File: config.mk
export PLATFORM = asap7
export DESIGN_NAME = uart_irq_ctrl
export DESIGN_NICKNAME = d
export VERILOG_FILES = /design/src/rtl/uart_pkg.sv /design/src/rtl/uart_irq_prio.sv /design/src/rtl/uart_irq_ctrl.sv
export SDC_FILE = /design/constraint.sdc
export NUM_CORES = 1
export LEC_CHECK = 0
export CAP_MARGIN = 20
export CORE_ASPECT_RATIO = 1.4
export CORE_MARGIN = 2.5
export CORE_UTILIZATION = 54
export CORNER = TC
export DETAILED_ROUTE_END_ITERATION = 7
export DONT_BUFFER_PORTS = 1
export PLACE_DENSITY = 0.74
export SLEW_MARGIN = 20
export SYNTH_ARGS = -nofsm -noshare
export SYNTH_HDL_FRONTEND = slang
export SYNTH_SLANG_ARGS = --single-unit
export TNS_END_PERCENT = 20
File: constraint.sdc
# times in ps, capacitances in fF
create_clock -name clk -period 230 [get_ports clk]
set_clock_uncertainty 5 [all_clocks]
set_input_delay 0 -clock clk [delete_from_list [all_inputs] [get_ports clk]]
set_output_delay 0 -clock clk [all_outputs]
set_load 0.5 [all_outputs]
File: src/rtl/uart_pkg.sv
// Shared definitions for the UART interrupt controller: source indices,
// fixed service priority and FSM state type (HOLDOFF exists only with UART_IRQ_HOLDOFF_EN).
package uart_pkg;

   localparam logic [1:0] IRQ_RX_EMPTY = 2'd0;
   localparam logic [1:0] IRQ_RX_FULL  = 2'd1;
   localparam logic [1:0] IRQ_TX_EMPTY = 2'd2;
   localparam logic [1:0] IRQ_TX_FULL  = 2'd3;

   // Element 0 is served first.
   localparam logic [1:0] PRIO_ORDER [4] = '{IRQ_RX_FULL, IRQ_TX_FULL, IRQ_TX_EMPTY, IRQ_RX_EMPTY};

`ifdef UART_IRQ_HOLDOFF_EN
   typedef enum logic [1:0] {IDLE = 2'd0, ACTIVE = 2'd1, HOLDOFF = 2'd2} irq_state_t;
`else
   typedef enum logic [1:0] {IDLE = 2'd0, ACTIVE = 2'd1} irq_state_t;
`endif

endpackage

File: src/rtl/uart_irq_prio.sv
// Fixed-priority selector: picks the highest-priority asserted request
// according to uart_pkg::PRIO_ORDER.
module uart_irq_prio
   import uart_pkg::*;
(
   input  logic [3:0] req,
   output logic [1:0] id,
   output logic       valid
);

   // Walk from lowest to highest priority so the last match wins.
   always_comb begin
      id    = 2'd0;
      valid = |req;
      for (int i = 3; i >= 0; i--) begin
         if (req[PRIO_ORDER[i]]) id = PRIO_ORDER[i];
      end
   end

endmodule

File: src/rtl/uart_irq_ctrl.sv
// UART interrupt controller: edge-detects FIFO flags into sticky pending bits and
// signals one source at a time. Define UART_IRQ_HOLDOFF_EN for a post-ack holdoff.
module uart_irq_ctrl
   import uart_pkg::*;
#(
   parameter int HOLDOFF_CYCLES = 16
)
(
   input  logic       clk,
   input  logic       rst,
   input  logic [3:0] status,
   input  logic [3:0] en_mask,
   input  logic       clr_valid,
   input  logic [3:0] clr_mask,
   input  logic       ack,
   output logic [3:0] pending,
   output logic       irq,
   output logic [1:0] irq_id,
   output logic [7:0] irq_count
);

   if (HOLDOFF_CYCLES < 1) begin : g_bad_holdoff
      $error("HOLDOFF_CYCLES must be at least 1");
   end

   irq_state_t state;
   logic [3:0] status_q;
   logic [3:0] rise;
   logic [3:0] set_bits;
   logic [3:0] clr_bits;
   logic [3:0] qualified;
   logic [1:0] sel_id;
   logic       sel_valid;
   logic       ack_take;

`ifdef UART_IRQ_HOLDOFF_EN
   localparam int CNT_W = (HOLDOFF_CYCLES > 1) ? $clog2(HOLDOFF_CYCLES) : 1;
   logic [CNT_W-1:0] holdoff_cnt;
`endif

   assign rise      = status & ~status_q;
   assign set_bits  = rise & en_mask;
   assign ack_take  = (state == ACTIVE) && ack;
   assign clr_bits  = (clr_valid ? clr_mask : 4'b0000) | (ack_take ? (4'b0001 << irq_id) : 4'b0000);
   assign qualified = pending & en_mask;

   uart_irq_prio u_prio (
      .req   (qualified),
      .id    (sel_id),
      .valid (sel_valid)
   );

   // Set is OR-ed in after the clear so a coincident set wins.
   always_ff @(posedge clk) begin
      if (rst) begin
         status_q <= 4'b0000;
         pending  <= 4'b0000;
      end else begin
         status_q <= status;
         pending  <= (pending & ~clr_bits) | set_bits;
      end
   end

   // An ack takes precedence over a source dropping in the same cycle.
   always_ff @(posedge clk) begin
      if (rst) begin
         state     <= IDLE;
         irq       <= 1'b0;
         irq_id    <= 2'd0;
         irq_count <= 8'd0;
`ifdef UART_IRQ_HOLDOFF_EN
         holdoff_cnt <= '0;
`endif
      end else begin
         case (state)
            IDLE: begin
               if (sel_valid) begin
                  state  <= ACTIVE;
                  irq    <= 1'b1;
                  irq_id <= sel_id;
               end
            end
            ACTIVE: begin
               if (ack) begin
                  irq <= 1'b0;
                  if (irq_count != 8'hFF) irq_count <= irq_count + 8'd1;
`ifdef UART_IRQ_HOLDOFF_EN
                  state       <= HOLDOFF;
                  holdoff_cnt <= CNT_W'(HOLDOFF_CYCLES - 1);
`else
                  state <= IDLE;
`endif
               end else if (!pending[irq_id] || !en_mask[irq_id]) begin
                  state <= IDLE;
                  irq   <= 1'b0;
               end
            end
`ifdef UART_IRQ_HOLDOFF_EN
            HOLDOFF: begin
               if (holdoff_cnt == '0) state <= IDLE;
               else holdoff_cnt <= holdoff_cnt - 1'b1;
            end
`endif
            default: begin
               state <= IDLE;
               irq   <= 1'b0;
            end
         endcase
      end
   end

endmodule

==> impl_results.md <==
- Outcome: complete, no violations
- Final wirelength: 421 um
- Top post-synthesis cells by area: DFFHQNx1, INVx1, AOI211x1
- Complex-gate fraction of the synthesized area: 30.5%
- GRT overflow: 0
- Synth Register Bits: 19
- Synth area leader: DFFHQNx1
- Die Height: 10.9 um
- XOR/XNOR Fraction of Synth Area: 0%
- Vias: 1279
- Vias per std cell: 6.36
- Period utilization: 98.4%
- Seq/Total Area, Yosys: 41.3%
- CTS HTree Levels: 1
- Hold WS: 3.40 ps
- Ys Warns: 1
- Hold Path Origin: en_mask[3]
- Hold EP: irq$_SDFFE_PP0P_
- Final Max Tran Viols: 0
- Root Driver: BUFx2
- Required @ worst endpoint: 275 ps
- Avg WL per Cell: 2.09 um
- Nature of the critical path endpoint: flip-flop
- Setup-failing EPs final: 0
- Starting Density: 57.0%
- Setup crit start kind: flip-flop
- PwrDens: 11000 nW/um^2
- Syn Area/Cell: 0.132 sq um
- Worst r2r path cells: 7
- RSZ-0062 raised after global routing: true
- Max-cap violation count: 0
- Pin count of the biggest net entering global routing: 12
- Worst-Skew Late Latency: 48 ps
- Share of layout cells above drive strength 1: 49.1%
- Fmax: 4.42 GHz
- Top-area cell type share of the netlist area: 41.3%
- Reg2reg start: irq$_SDFFE_PP0P_
- Max-slew headroom: 75.1%
- Worst endpoint data arrival time: 271 ps
- Total Routing Usage GR: 5.06%
- Placer congestion estimate: 0.499
- Total CTS buffers: 3
- Reg-to-Reg End: pending[0]$_SDFF_PP0_
- Buffers on Ports: 0
- FP Rows: 21
- Post-synthesis cell type count: 27
- CTS Buffer Depth: 2
- DPL Wire Length: 253 um
- Antenna Cells: 0
- Critical-path maximum fanout: 6
- Nets: 176
- Clock sink count: 19
- Adder-cell share of the synthesized area: 0%
- IO Count: 31
- DIE AREA: 100 sq um
- Clk pin slew, worst setup/hold paths: 34 ps
- Worst Hold Depth: 4
- First-pass GRT wire length: 646 um
- CTS tree: built
- Peak supply drop: 0.00411 V
- Die X: 9.21 um
- Drc violations: 0
- WS Path Type: reg -> reg
- First drt pass iteration count: 6
- Leakage power: 17.2 nW
- Routed Antenna Nets: 0
- Area share of and/or/nand/nor cells after synthesis: 19.8%
- Worst Hold Class: in -> reg
- Vias in the first global route: 1263
- Reg2Reg Setup Slack: 4 ps
- DRT iter0 DRCs: 48
- Syn nets: 118
- P&R area growth vs syn: 41.8%
- Least-Margin Pin Slew: 79.6 ps
- Cells after synthesis: 102
- Tmin final: 226 ps
- Final Hold Vio Count: 0
- Largest family of logic cells by synthesized area: compound AO/OA/AOI/OAI gates
- Post-layout util: 80.8%
- Core area: 23.6 sq um
- Synthesized cell area: 13.4 sq um
## cells in the mapped netlist
cell type,count
BUFx2,2
OR3x1,5
AND3x2,1
OA211x2,5
AO22x1,1
BUFx6f,1
AOI22x1,2
AO32x1,4
AND3x1,4
OA31x2,1
AOI211x1,4
AND2x2,4
NOR2x1,6
OR5x1,1
NAND2x1,3
INVx2,1
DFFHQNx1,19
OAI21x1,1
AOI21x1,4
AO21x1,3
OA21x2,4
AOI221x1,1
AO21x2,1
OR4x1,3
AND4x1,2
INVx1,18
AO221x1,1
## layout by cell type, fill, tap and decap left out
cell type | Yosys | layout
AO221x1 | 1 | 1
AO22x1 | 1 | 1
OA21x2 | 4 | 4
AOI211x1 | 4 | 4
OR5x1 | 1 | 1
DFFHQNx1 | 19 | 19
INVx1 | 18 | 17
OA211x2 | 5 | 5
AND4x1 | 2 | 2
NOR2x1 | 6 | 6
BUFx3 | 0 | 11
AOI221x1 | 1 | 1
NAND2x1 | 3 | 3
AO21x2 | 1 | 1
OR3x1 | 5 | 5
OA31x2 | 1 | 1
AOI21x1 | 4 | 4
BUFx2 | 2 | 48
OR4x1 | 3 | 3
AO21x1 | 3 | 3
AO32x1 | 4 | 4
OAI21x1 | 1 | 1
AND2x2 | 4 | 4
INVx2 | 1 | 2
BUFx10 | 0 | 1
AOI22x1 | 2 | 2
AND3x1 | 4 | 4
AND3x2 | 1 | 1
## what timing repair did
item                       in CTS  in global routing
setup endpoints to repair       0                  5
hold buffers                   44                  1
hold endpoints to repair       19                  1
resized for setup               0                  1
setup buffers                   0                  1
## metal layers
layer  global-route usage [%]  up-vias  routed length [um]
M2                       7.90      649                 115
M4                       3.54       27                  69
M1                          -      477                   -
M6                          0        0                   0
M7                          0        -                   0
M5                       2.10        0                  24
M3                       11.0      126                 211
## final cells by class
class / instances / area [sq um]
clock buffer: 4 / 0.423
timing repair buffer: 56 / 4.24
fill: 96 / 4.53
sequential: 19 / 5.54
inverter: 19 / 0.860
multi-input combinational: 61 / 6.75
tap: 42 / 1.22
## power by group
group / total [W] / switching (W) / internal (W)
clock network: 0.0000645 / 0.0000328 / 0.0000317
logic: 0.0000378 / 0.0000186 / 0.0000192
registers: 0.000106 / 0.00000395 / 0.000102
total: 0.000209 / 0.0000554 / 0.000153
## worst max path at each step
stage / end / slack, ps / startpoint
final: pending[0]$_SDFF_PP0_ / 4 / irq$_SDFFE_PP0P_
after global routing: irq_count[1]$_SDFFE_PP0P_ / -0.6 / irq_count[4]$_SDFFE_PP0P_
after CTS: irq_count[1]$_SDFFE_PP0P_ / 4 / irq_count[4]$_SDFFE_PP0P_
after detailed placement: irq_count[1]$_SDFFE_PP0P_ / 3 / irq_count[4]$_SDFFE_PP0P_
after global placement: irq_count[1]$_SDFFE_PP0P_ / 6 / irq_count[4]$_SDFFE_PP0P_
after floorplan: irq_count[1]$_SDFFE_PP0P_ / -12 / irq_count[2]$_SDFFE_PP0P_
## logic make-up after synthesis
group	Yosys count
compound gates	32
buf+inv	22
flops	19
simple gates	29
## sequential cells by signal (all words and copies together), names as in the netlist
name	flops
irq_id	2
pending	4
irq_count	8
irq	1
status_q	4
## critical path, stage by stage, from the launching register on
cell and delay [ps]:
DFFHQNx1 66, INVx2 17, BUFx3 26, AND4x1 32
INVx1 10, AO32x1 33, BUFx2 21, BUFx2 19
## metrics by stage
step / area (sq um) / TNS, ps / instances / power [W] / setup slack, ps
final: 19.0 / 0 / 201 / 0.000209 / 3.61
after detailed placement: 15.2 / 0 / 151 / 0.000130 / 2.87
after CTS: 18.9 / 0 / 199 / 0.000203 / 4.42
after floorplan: 13.4 / -20.8 / 102 / 0.000128 / -11.5
after global placement: 15.2 / 0 / 151 / 0.000130 / 6.34
after global routing: 19.0 / -0.729 / 201 / 0.000213 / -0.629
Note: power is estimated with default switching activity, not from simulation.
